$ cat src/rtl/multicycle_control.sv
// multicycle_control
// Main control FSM of the multi-cycle datapath. Each instruction is walked
// through FETCH, DECODE, EXEC, MEM_RD/MEM_WR and WB. The FSM drives every
// datapath enable and the 3-bit ALU op, and it counts retired instructions.
// Outputs are combinational from the state, the latched opcode and the
// handshake inputs. Every output is forced to zero while reset is high.

module multicycle_control (
  input  logic        clk,
  input  logic        reset,
  input  logic [3:0]  opcode,
  input  logic        zero,
  input  logic        mem_ready,
  output logic [2:0]  alu_OP,
  output logic        alu_src_a,
  output logic [1:0]  alu_src_b,
  output logic        iord,
  output logic        mem_read,
  output logic        mem_write,
  output logic        ir_write,
  output logic        pc_write,
  output logic [1:0]  pc_src,
  output logic        reg_write,
  output logic        reg_dst,
  output logic        mem_to_reg,
  output logic        illegal,
  output logic [15:0] retired,
  output logic [2:0]  state
);

  localparam logic [2:0] S_FETCH  = 3'd0;
  localparam logic [2:0] S_DECODE = 3'd1;
  localparam logic [2:0] S_EXEC   = 3'd2;
  localparam logic [2:0] S_MEM_RD = 3'd3;
  localparam logic [2:0] S_MEM_WR = 3'd4;
  localparam logic [2:0] S_WB     = 3'd5;

  localparam logic [3:0] OP_RTYPE = 4'b0000;
  localparam logic [3:0] OP_LW    = 4'b0100;
  localparam logic [3:0] OP_SW    = 4'b0101;
  localparam logic [3:0] OP_BEQ   = 4'b0110;
  localparam logic [3:0] OP_J     = 4'b0111;

  logic [2:0]  state_r;
  logic [3:0]  op_q_r;
  logic [15:0] retired_r;
  logic [2:0]  next_state_s;
  logic        retire_s;

  // ALU op used in EXEC. Only an R-type yields 011 (use func); the rest are
  // direct ALU selects. j and illegal opcodes never reach EXEC.
  function automatic logic [2:0] exec_alu_op(input logic [3:0] op);
    logic [2:0] sel;
    case (op)
      4'b0000: sel = 3'b011;
      4'b0010: sel = 3'b110;
      4'b0011: sel = 3'b111;
      4'b0110: sel = 3'b010;
      default: sel = 3'b000;
    endcase
    return sel;
  endfunction

  // Opcodes 1xxx are undefined.
  function automatic logic is_illegal(input logic [3:0] op);
    return op[3];
  endfunction

  // R-type and beq take the second ALU operand from reg B, others use the immediate.
  function automatic logic [1:0] exec_src_b(input logic [3:0] op);
    logic [1:0] sel;
    if ((op == OP_RTYPE) || (op == OP_BEQ)) begin
      sel = 2'b00;
    end else begin
      sel = 2'b10;
    end
    return sel;
  endfunction

  // Next-state, retire strobe and all datapath controls for the current state.
  always_comb begin
    next_state_s = S_FETCH;
    retire_s     = 1'b0;
    alu_OP       = 3'b000;
    alu_src_a    = 1'b0;
    alu_src_b    = 2'b00;
    iord         = 1'b0;
    mem_read     = 1'b0;
    mem_write    = 1'b0;
    ir_write     = 1'b0;
    pc_write     = 1'b0;
    pc_src       = 2'b00;
    reg_write    = 1'b0;
    reg_dst      = 1'b0;
    mem_to_reg   = 1'b0;
    illegal      = 1'b0;
    if (reset) begin
      next_state_s = S_FETCH;
    end else begin
      case (state_r)
        S_FETCH: begin
          mem_read  = 1'b1;
          alu_src_b = 2'b01;
          if (mem_ready) begin
            ir_write     = 1'b1;
            pc_write     = 1'b1;
            next_state_s = S_DECODE;
          end else begin
            next_state_s = S_FETCH;
          end
        end
        S_DECODE: begin
          // Branch target PC + offset goes into ALUOut while decoding.
          alu_src_b = 2'b11;
          if (opcode == OP_J) begin
            pc_write     = 1'b1;
            pc_src       = 2'b10;
            retire_s     = 1'b1;
            next_state_s = S_FETCH;
          end else if (is_illegal(opcode)) begin
            illegal      = 1'b1;
            next_state_s = S_FETCH;
          end else begin
            next_state_s = S_EXEC;
          end
        end
        S_EXEC: begin
          alu_src_a = 1'b1;
          alu_OP    = exec_alu_op(op_q_r);
          alu_src_b = exec_src_b(op_q_r);
          if (op_q_r == OP_BEQ) begin
            pc_src       = 2'b01;
            pc_write     = zero;
            retire_s     = 1'b1;
            next_state_s = S_FETCH;
          end else if (op_q_r == OP_LW) begin
            next_state_s = S_MEM_RD;
          end else if (op_q_r == OP_SW) begin
            next_state_s = S_MEM_WR;
          end else begin
            next_state_s = S_WB;
          end
        end
        S_MEM_RD: begin
          mem_read = 1'b1;
          iord     = 1'b1;
          if (mem_ready) begin
            next_state_s = S_WB;
          end else begin
            next_state_s = S_MEM_RD;
          end
        end
        S_MEM_WR: begin
          mem_write = 1'b1;
          iord      = 1'b1;
          if (mem_ready) begin
            retire_s     = 1'b1;
            next_state_s = S_FETCH;
          end else begin
            next_state_s = S_MEM_WR;
          end
        end
        S_WB: begin
          reg_write    = 1'b1;
          reg_dst      = (op_q_r == OP_RTYPE);
          mem_to_reg   = (op_q_r == OP_LW);
          retire_s     = 1'b1;
          next_state_s = S_FETCH;
        end
        default: begin
          // Codes 6 and 7 are unreachable; recover to FETCH with no side effects.
          next_state_s = S_FETCH;
        end
      endcase
    end
  end

  // State register.
  always_ff @(posedge clk) begin
    if (reset) begin
      state_r <= S_FETCH;
    end else begin
      state_r <= next_state_s;
    end
  end

  // Opcode latch: captured in DECODE and used by every later state.
  always_ff @(posedge clk) begin
    if (reset) begin
      op_q_r <= 4'b0000;
    end else if (state_r == S_DECODE) begin
      op_q_r <= opcode;
    end else begin
      op_q_r <= op_q_r;
    end
  end

  // Retired-instruction counter; wraps naturally at 16 bits.
  always_ff @(posedge clk) begin
    if (reset) begin
      retired_r <= 16'd0;
    end else if (retire_s) begin
      retired_r <= retired_r + 16'd1;
    end else begin
      retired_r <= retired_r;
    end
  end

  // Debug views, blanked while reset is asserted.
  always_comb begin
    if (reset) begin
      state   = 3'd0;
      retired = 16'd0;
    end else begin
      state   = state_r;
      retired = retired_r;
    end
  end

  multicycle_control_chk u_chk (
    .clk       (clk),
    .reset     (reset),
    .state     (state_r),
    .op_q      (op_q_r),
    .alu_OP    (alu_OP),
    .mem_read  (mem_read),
    .mem_write (mem_write),
    .pc_write  (pc_write),
    .reg_write (reg_write)
  );

endmodule

// Invariants of the control FSM; has no effect on the hardware.
module multicycle_control_chk (
  input logic       clk,
  input logic       reset,
  input logic [2:0] state,
  input logic [3:0] op_q,
  input logic [2:0] alu_OP,
  input logic       mem_read,
  input logic       mem_write,
  input logic       pc_write,
  input logic       reg_write
);

  a_mem_excl: assert property (@(posedge clk) !(mem_read && mem_write));

  a_wr_excl: assert property (@(posedge clk) !(pc_write && reg_write));

  a_rtype_only: assert property (@(posedge clk) disable iff (reset)
    (alu_OP == 3'b011) |-> ((state == 3'd2) && (op_q == 4'b0000)));

  a_state_legal: assert property (@(posedge clk) disable iff (reset)
    (state <= 3'd5));

endmodule

$ cat config.mk
export PLATFORM = ihp-sg13g2
export DESIGN_NAME = multicycle_control
export DESIGN_NICKNAME = d
export VERILOG_FILES = /design/src/rtl/multicycle_control.sv
export SDC_FILE = /design/constraint.sdc
export NUM_CORES = 1
export LEC_CHECK = 0
export BUFFER_PORTS_ARGS = -buffer_cell sg13g2_buf_2
export CORE_ASPECT_RATIO = 1.25
export CORE_MARGIN = 25
export CORE_UTILIZATION = 45
export DETAILED_ROUTE_END_ITERATION = 16
export HOLD_SLACK_MARGIN = 0.06
export PLACE_DENSITY = 0.73
export SLEW_MARGIN = 20
export SYNTH_ARGS = -nofsm -noshare
export SYNTH_HDL_FRONTEND = slang
export SYNTH_SLANG_ARGS = --single-unit
export TNS_END_PERCENT = 5
$ cat constraint.sdc
create_clock -name clk -period 3.08 [get_ports clk]
set_input_delay 0.308 -clock clk [delete_from_list [all_inputs] [get_ports clk]]
set_output_delay 0.308 -clock clk [all_outputs]
set_load 0.005 [all_outputs]
==> results of run 1 <==
[cell families after synthesis]
logic type	share of synthesized area, %
xor+xnor	1.05
simple gates	35.9
compound gates	9.47
buf+inv	6.58
mux	5.92
other cells	0.263
flops	40.9
[critical path: stages]
cell    delay (ns)
buf_2         0.07
buf_1         0.14
or2_1         0.16
nor4_2        0.23
or3_2         0.20
buf_1         0.16
and4_1        0.19
mux2_1        0.15
[power breakdown]
part,total (W),switching (W),internal (W)
clock network,0.000124,0.0000634,0.0000608
registers,0.000413,0.00000473,0.000409
logic,0.0000442,0.0000270,0.0000171
[metal layers]
layer	vias to the layer above	part of all wire, %
Metal4	0	3.0
Metal1	807	-
Metal2	658	53
Metal5	-	0
Metal3	21	44
[worst min path at each step]
stage                            start           end  slack [ns]  cells after the start
after floorplan           retired_r[3]  retired_r[3]        0.30                      2
after global placement    retired_r[3]  retired_r[3]        0.32                      2
after detailed placement  retired_r[3]  retired_r[3]        0.32                      2
after CTS                    opcode[1]     op_q_r[1]        0.28                      3
after global routing         opcode[1]     op_q_r[1]        0.29                      3
final                        opcode[1]     op_q_r[1]        0.29                      3
[sequential cells by signal, indices dropped and copies added, names as in the netlist]
name	count
retired_r	16
op_q_r	4
state_r	3
[layout by cell type (no fill, tap or decap), types with 4 or more instances in the layout]
cell / count
a21oi_1: 17
nor3_1: 11
nand4_1: 5
tiehi: 23
nor2_1: 23
buf_4: 5
and2_1: 4
buf_2: 43
nand2_1: 17
nand3_1: 9
inv_1: 16
mux2_1: 9
o21ai_1: 9
nor2b_1: 15
or2_1: 5
dfrbpq_1: 23
buf_1: 11
[final cells by class]
class / count / area (µm²) / share of cell area (%)
clock buffers: 5 / 72.6 / 2.16
flip-flops and latches: 23 / 1130 / 33.5
multi-input cells: 147 / 1440 / 42.9
repair buffers: 54 / 470 / 14.0
inverters: 15 / 81.6 / 2.43
tie cells: 23 / 167 / 4.96
clock inverters: 1 / 5.44 / 0.162
[metrics by stage]
step	power [W]	hold WS, ns
4_1_cts	0.000585	0.285
3_3_place_gp	0.000462	0.321
3_5_place_dp	0.000463	0.325
5_1_grt	0.000603	0.286
6_report	0.000582	0.294
2_1_floorplan	0.000446	0.302
==> metrics.cfg, run 1 <==
[sta]
post-route-min-period_ns = 1.54
max_freq_mhz = 651
setup_ws_ns = 1.54
finClkSkew_ns = 0.00477
rsz0062_at_grt = no
drv_fanout = 0
period_share_pct = 49.9
relSlewSlack_pct = 86.5
slew_violations = 0
setup_tns_ns = 0
worst_pin_slew_ns = 0.338
hold_violations = 0
setup_viol = 0

[clock_tree]
cts_inserted_buffers = 5
post-cts-setup-buffers = 0
cts_root_buf = buf_4
clk_latency_ns = 0.19
clk_pin_slew_ns = 0.04
cts_sinks = 23
htreeDepth = 2
clockBufferDepth = 2
cts_tree = done
cts-resized-gates = 0
ctsHoldBuffers = 0

[critical_path]
reg2reg_from = state_r[2]
critical_path_required_ns = 3.15
crit_fanout = 8
start_kind = primary input
cp.arrival_ns = 1.61
reg2regPathDepth = 6
rrSetupSlack_ns = 1.61
r2r-end = retired_r[14]
cp-end-kind = register
path_class = primary input to register
startpoint = reset
endpoint = retired_r[14]

[floorplanning]
fp.dieH_um = 138
rows = 22
die_w_um = 120
initial_utilization_pct = 48.0
coreArea_um2 = 5750
taps = 0
num_io_pins = 44
die_area_um2 = 16500

[logic_synthesis]
ys_seq_elements = 23
syn_inst = 196
synth_top_area_share_pct = 40.9
yosysWarnings = 1
syn_area_um2 = 2760
synth_ff_type = dfrbpq_1
synthTopCellsByCount = dfrbpq_1, nor2_1, a21oi_1, nand2_1
syn_area_per_cell_um2 = 14.1
post-synth-top-area-cell = dfrbpq_1
synth.distinct_cells = 32
yosys-top-cells-area = dfrbpq_1, nor2_1, mux2_1
synth-seq-area-share_pct = 40.9

[power]
vdd_ir_drop_max_mv = 0.671
leakage_nw = 159
powerDensity_nw_per_um2 = 173

[place]
dp_slack_ns = 1.35
io_buffers = 43
place_inst = 262
place.gp.congestion = 0.560
dp_hpwl_mm = 4.78
place_area_um2 = 3290

[global_route]
grtUsageTotal_pct = 4.90
grt_first_pass_wirelength_mm = 9.15
grt_util_metal2_pct = 12.2
grt_use_metal3_pct = 7.71
grt_pass1_vias = 1494
antenna_found_initial = 0
use_metal4_pct = 0.138
grt_max_degree = 9
gr-max-usage-layer = Metal2
grt_overflow = 0

[min_path]
min_path_type = primary input to register

[finish]
final_util_pct = 58.6
drive_gt1_share_pct = 19.4
fin_cells = 268
num-fill-cells = 340
final_nets = 277
antenna_cells = 0
area_growth_pct = 22.0
design_area_um2 = 3370

[flow_run]
drv_cap = 0

[routing]
drc = 0
viasPerCell = 5.54
wl_metal3_mm = 2.54
via_count = 1486
drtPass1Iterations = 4
metal4WireLength_um = 170
wirelength_metal2_mm = 3.05
wl_per_cell_um = 21.5
detail_route.wirelength_mm = 5.75
drt-initial-drc-count = 100
ant_nets = 0

[outcome]
outcome = complete, no violations

(Power assumes the default switching activity.)
==> run 2, diff against run 1 <==
--- a/config.mk
+++ b/config.mk
@@ -5,13 +5,14 @@
 export SDC_FILE = /design/constraint.sdc
 export NUM_CORES = 1
 export LEC_CHECK = 0
+export ABC_AREA = 1
 export BUFFER_PORTS_ARGS = -buffer_cell sg13g2_buf_2
 export CORE_ASPECT_RATIO = 1.25
 export CORE_MARGIN = 25
 export CORE_UTILIZATION = 45
 export DETAILED_ROUTE_END_ITERATION = 16
 export HOLD_SLACK_MARGIN = 0.06
-export PLACE_DENSITY = 0.73
+export PLACE_DENSITY = 0.76
 export SLEW_MARGIN = 20
 export SYNTH_ARGS = -nofsm -noshare
 export SYNTH_HDL_FRONTEND = slang
==> constraint.sdc (replaced) <==
create_clock -name clk -period 1.3 [get_ports clk]
set_input_delay 0.13 -clock clk [delete_from_list [all_inputs] [get_ports clk]]
set_output_delay 0.13 -clock clk [all_outputs]
set_load 0.005 [all_outputs]
==> metrics.cfg, run 2 <==
[critical_path]
cp-end-kind = register
start_kind = register
reg2regPathDepth = 13
reg2reg_from = state_r[1]
critical_path_required_ns = 1.37
cpPeakStageDelay_ns = 0.21
crit_buf_inv = 1
path_class = register to register
r2r-end = retired_r[15]
crit_family = simple AND/OR/NAND/NOR gates
cp.arrival_ns = 1.52
crit_fanout = 4
critPathSlowestCell = dfrbpq_2
path_cells = inv_4 -> nor2_2 -> nand2_2 -> nor2_2 -> nand2_2 -> nand2_2 -> nand3_1 -> nor3_2 -> nand3_1 -> nor3_2 -> nand2_2 -> nand2_2 -> nor2b_2
rrSetupSlack_ns = -0.15
crit_top_cell = nand2_2

[finish]
final_util_pct = 67.9
antenna_cells = 0
final_cell_mix = buf_1, buf_2, nor2_1, inv_1, tiehi
final_nets = 334
drive_gt1_share_pct = 24.6
mostFrequentLayoutCell = buf_1
largest_registers = retired_r (16), op_q_r (4), state_r (3)
num-fill-cells = 304
area_growth_pct = 41.4
largest_reg_flops = 16
regArea_um2 = 1130
multi_input_area_um2 = 1200
top_register = retired_r

[flow_run]
drv_cap = 0

[floorplanning]
rows = 21
coreArea_um2 = 5300
die_w_um = 117
fp.dieH_um = 134
die_area_um2 = 15700
initial_utilization_pct = 48.0
taps = 0
num_io_pins = 44

[global_route]
grtUsageTotal_pct = 4.88
antenna_found_initial = 0
grt_util_metal2_pct = 13.0
grt_first_pass_wirelength_mm = 8.75
grt_use_metal3_pct = 7.29
grt_max_degree = 9
use_metal4_pct = 0
grt_pass1_vias = 1496
grt_overflow = 0
gr-max-usage-layer = Metal2

[sta]
period_share_pct = 112
max_freq_mhz = 689
setup_ws_ns = -0.152
post-route-min-period_ns = 1.45
rsz0062_at_grt = yes
relSlewSlack_pct = 93.0
finClkSkew_ns = 0.00216
worst_pin_slew_ns = 0.175
hold_violations = 0
drv_fanout = 0
setup_viol = 4
slew_violations = 0

[logic_synthesis]
synth-seq-area-share_pct = 44.3
synth_ff_type = dfrbpq_1
synth.distinct_cells = 22
synth_compound_area_share_pct = 6.78
yosys-top-cells-area = dfrbpq_1, nor2_1, inv_1
synthXorXnorAreaFrac_pct = 0.571
yosysMostFrequentCell = nor2_1
synth_comb_area_leader = simple AND/OR/NAND/NOR gates
synthSimpleGateAreaFrac_pct = 38.2
syn_area_um2 = 2540
synth_top_area_share_pct = 44.3
synthTopCellsByCount = nor2_1, inv_1, dfrbpq_1, nand2_1, nor3_1
yosysWarnings = 1
syn_area_per_cell_um2 = 12.6
post-synth-top-area-cell = dfrbpq_1
muxShareOfSynthArea_pct = 0
syn_inst = 202
ys_seq_elements = 23

[routing]
ant_nets = 0
detail_route.wirelength_mm = 5.54
drc = 0
drt-initial-drc-count = 92
wl_per_cell_um = 17.0
viasPerCell = 4.62
via_count = 1502
drtPass1Iterations = 4

[clock_tree]
cts_tree = done
clk_pin_slew_ns = 0.04
cts_inserted_buffers = 5
cts_root_buf = buf_4
ctsHoldBuffers = 0
clockBufferDepth = 2
cts_sinks = 23
clk_latency_ns = 0.19
htreeDepth = 2

[place]
io_buffers = 43
dp_hpwl_mm = 4.74
place.gp.congestion = 0.514

[min_path]
hold_path_end = state_r[2]
min_path_type = primary input to register
min_from = mem_ready
hold_depth = 3

[power]
p_clk_share_pct = 21.0
power.switching_w = 0.000244
vdd_ir_drop_max_mv = 3.58
leakage_nw = 118
internal-power_w = 0.00117
switching_share_pct = 17.2
powerDensity_nw_per_um2 = 394
combPwrFrac_pct = 9.8
power_w = 0.00142
power_frac_seq_pct = 69.2

[outcome]
violations = setup timing
outcome = finished with violations

==> run 2: changes by cell type after synthesis, sizes merged, moves of 7 or more <==
cell	before	now
mux2	9	0
a21oi	17	10
nand2	17	25
inv	15	39
nor3	12	21
nor2	23	54
==> run 2: repair_timing <==
| item | CTS | global route |
|---|---|---|
| gates resized for setup | 2 | 10 |
| cloned | 0 | 0 |
| pin swaps | 0 | 5 |
| setup buffers | 0 | 1 |
| endpoints found under the setup margin | 6 | 11 |
==> run 2: worst max path at each step <==
| stage | from | endpoint | cells after the start |
|---|---|---|---|
| final | state_r[1] | retired_r[15] | 13 |
| after CTS | state_r[2] | retired_r[15] | 12 |
| after floorplan | state_r[1] | retired_r[15] | 13 |
| after global placement | state_r[1] | retired_r[15] | 13 |
| after detailed placement | state_r[1] | retired_r[15] | 13 |
| after global routing | state_r[1] | retired_r[15] | 13 |
==> run 2: cell families after synthesis <==
group / Yosys count
AOI/OAI and AO/OA: 18
xor gates and xnor gates: 1
buffers and inverters: 43
DFF: 23
other: 1
and+or+nand+nor: 116
==> run 2: through the flow <==
step	hold slack [ns]	TNS, ns	area (µm²)	cells	worst slack (ns)
final	0.156	-0.430	3600	325	-0.152
after floorplan	0.242	-0.196	2700	224	-0.117
after CTS	0.146	-0.291	3550	324	-0.103
after global placement	0.294	-0.140	3470	318	-0.0544
after global routing	0.160	-1.17	3600	325	-0.257
after detailed placement	0.297	-0.284	3470	318	-0.100
==> run 2: power by group through the flow <==
stage	Clock, W	Sequential (W)	Combinational [W]
finish	0.000298	0.000982	0.000139
global route	0.000324	0.000982	0.000158
CTS	0.000303	0.000980	0.000136
detailed placement	0	0.000993	0.000135
global placement	0	0.000993	0.000132
floorplan	0	0.000994	0.0000700
==> run 2: worst register-to-register path: cells and delay by family, from the launching register on <==
family / cells / stage delay [ns]
buffers and inverters: 1 / 0.04
flip-flops: 1 / 0.21
AND/OR/NAND/NOR: 12 / 1.10
==> run 2: metal layers <==
metal   up-vias  routed length, µm
Metal5        -                  0
Metal4        0                 57
Metal3       19               2210
Metal2      617               3270
Metal1      866                  -
==> run 2: layout make-up <==
class,count,share of cell area (%)
Clock buffer,5,2.02
Timing Repair Buffer,99,22.2
Multi-Input combinational cell,135,33.3
Clock inverter,1,0.151
Tie cell,23,4.64
Inverter,39,6.15
Sequential cell,23,31.5
==> run 3, diff against run 2 <==
--- a/config.mk
+++ b/config.mk
@@ -12,7 +12,7 @@
 export CORE_UTILIZATION = 45
 export DETAILED_ROUTE_END_ITERATION = 16
 export HOLD_SLACK_MARGIN = 0.06
-export PLACE_DENSITY = 0.76
+export PLACE_DENSITY = 0.73
 export SLEW_MARGIN = 20
 export SYNTH_ARGS = -nofsm -noshare
 export SYNTH_HDL_FRONTEND = slang
==> constraint.sdc (replaced) <==
create_clock -name clk -period 1.9 [get_ports clk]
set_input_delay 0.19 -clock clk [delete_from_list [all_inputs] [get_ports clk]]
set_output_delay 0.19 -clock clk [all_outputs]
set_load 0.005 [all_outputs]
==> metrics.cfg, run 3 (synthesis gave the netlist of run 2 again) <==
[sta]
period_share_pct = 85.4
slew_violations = 0
setup_viol = 0
worst_pin_slew_ns = 0.182
max_freq_mhz = 617
hold_violations = 0
drv_fanout = 0
relSlewSlack_pct = 92.8
rsz0062_at_grt = no
post-route-min-period_ns = 1.62
finClkSkew_ns = 0.00163
setup_tns_ns = 0

[clock_tree]
ctsHoldBuffers = 0
clk_latency_ns = 0.19
cts_root_buf = buf_4
cts_sinks = 23
cts-resized-gates = 0
htreeDepth = 2
cts_tree = done
clk_pin_slew_ns = 0.04
cts_inserted_buffers = 5
post-cts-setup-buffers = 0
clockBufferDepth = 2

[critical_path]
start_kind = register
crit_fanout = 5
path_cells = inv_2 -> nor2_2 -> nand2_2 -> nor2_2 -> nor2_1 -> nand2_2 -> nand3_1 -> nor3_2 -> nand3_1 -> nor3_2 -> nand2_2 -> nand2_2 -> nor2b_2
r2r-end = retired_r[15]
cpPeakStageDelay_ns = 0.24
crit_family = simple AND/OR/NAND/NOR gates
path_class = register to register
critical_path_required_ns = 1.98
cp.arrival_ns = 1.70
reg2reg_from = state_r[0]
crit_buf_inv = 1
reg2regPathDepth = 13
rrSetupSlack_ns = 0.28
crit_top_cell = nand2_2
critPathSlowestCell = dfrbpq_1
cp-end-kind = register

[finish]
largest_reg_flops = 16
final_nets = 284
final_cell_mix = nor2_1, buf_2, inv_1, dfrbpq_1, tiehi
largest_registers = retired_r (16), op_q_r (4), state_r (3)
mostFrequentLayoutCell = nor2_1
top_register = retired_r
fin_cells = 275
antenna_cells = 0
area_growth_pct = 25.2
num-fill-cells = 322
final_util_pct = 60.2
drive_gt1_share_pct = 24.0

[min_path]
hold_depth = 3
hold_path_end = op_q_r[0]
min_from = opcode[0]
min_path_type = primary input to register

[routing]
drtPass1Iterations = 4
wl_per_cell_um = 18.1
via_count = 1319
viasPerCell = 4.80
drc = 0
wl_metal3_mm = 2.19
drt-initial-drc-count = 90
detail_route.wirelength_mm = 4.99
metal4WireLength_um = 26
ant_nets = 0
wirelength_metal2_mm = 2.77

[floorplanning]
die_w_um = 117
fp.dieH_um = 134
initial_utilization_pct = 48.0
coreArea_um2 = 5300
rows = 21
taps = 0
num_io_pins = 44
die_area_um2 = 15700

[place]
place_inst = 269
place.gp.congestion = 0.539
dp_hpwl_mm = 4.26
io_buffers = 43

[global_route]
grt_max_degree = 9
grtUsageTotal_pct = 4.62
grt_first_pass_wirelength_mm = 8.06
antenna_found_initial = 0
grt_pass1_vias = 1390
grt_overflow = 0

[flow_run]
drv_cap = 0

[outcome]
outcome = complete, no violations

[power]
vdd_ir_drop_max_mv = 3.75
leakage_nw = 140
powerDensity_nw_per_um2 = 299

run 3: worst register-to-register path, stage delays in order (launching register included):
cell and delay, ns:
dfrbpq_1 0.24, inv_2 0.07, nor2_2 0.07, nand2_2 0.09
nor2_2 0.10, nor2_1 0.06, nand2_2 0.05, nand3_1 0.14
nor3_2 0.14, nand3_1 0.17, nor3_2 0.17, nand2_2 0.08
nand2_2 0.04, nor2b_2 0.09
run 3: per-stage QoR:
| stage | setup slack (ns) | hold slack, ns | power, W | instance area, µm² |
|---|---|---|---|---|
| floorplan | 0.483 | 0.285 | 0.000728 | 2700 |
| global placement | 0.342 | 0.295 | 0.000757 | 3110 |
| detailed placement | 0.285 | 0.297 | 0.000757 | 3110 |
| CTS | 0.277 | 0.168 | 0.000963 | 3190 |
| global route | 0.0891 | 0.182 | 0.000989 | 3190 |
| finish | 0.278 | 0.175 | 0.000953 | 3190 |
run 3: how the worst max path moves through the flow:
stage / from / to / cells past startpoint
2_1_floorplan: state_r[1] / retired_r[15] / 13
3_3_place_gp: reset / retired_r[15] / 13
3_5_place_dp: reset / retired_r[15] / 13
4_1_cts: state_r[1] / retired_r[15] / 13
5_1_grt: state_r[1] / retired_r[15] / 12
6_report: state_r[0] / retired_r[15] / 13
run 3: report_power, final:
group	internal [W]	total, W	switching, W
clock	0.0000986	0.000203	0.000105
combinational	0.0000265	0.0000765	0.0000501
sequential	0.000667	0.000673	0.00000629
run 3: final cells by class:
type | count | area, µm² | area share (%)
Clock inverter | 1 | 5.44 | 0.171
Clock buffer | 5 | 72.6 | 2.28
Sequential cell | 23 | 1130 | 35.4
Timing Repair Buffer | 49 | 434 | 13.6
Inverter | 39 | 221 | 6.95
Tie cell | 23 | 167 | 5.24
Multi-Input combinational cell | 135 | 1160 | 36.4
run 3: per-layer routing:
metal / part of all wire [%] / global-route usage [%] / up-vias
Metal1: - / - / 763
Metal2: 56 / 11.6 / 550
Metal3: 44 / 7.40 / 6
Metal4: 0.52 / 0 / 0
Metal5: 0 / 0 / -
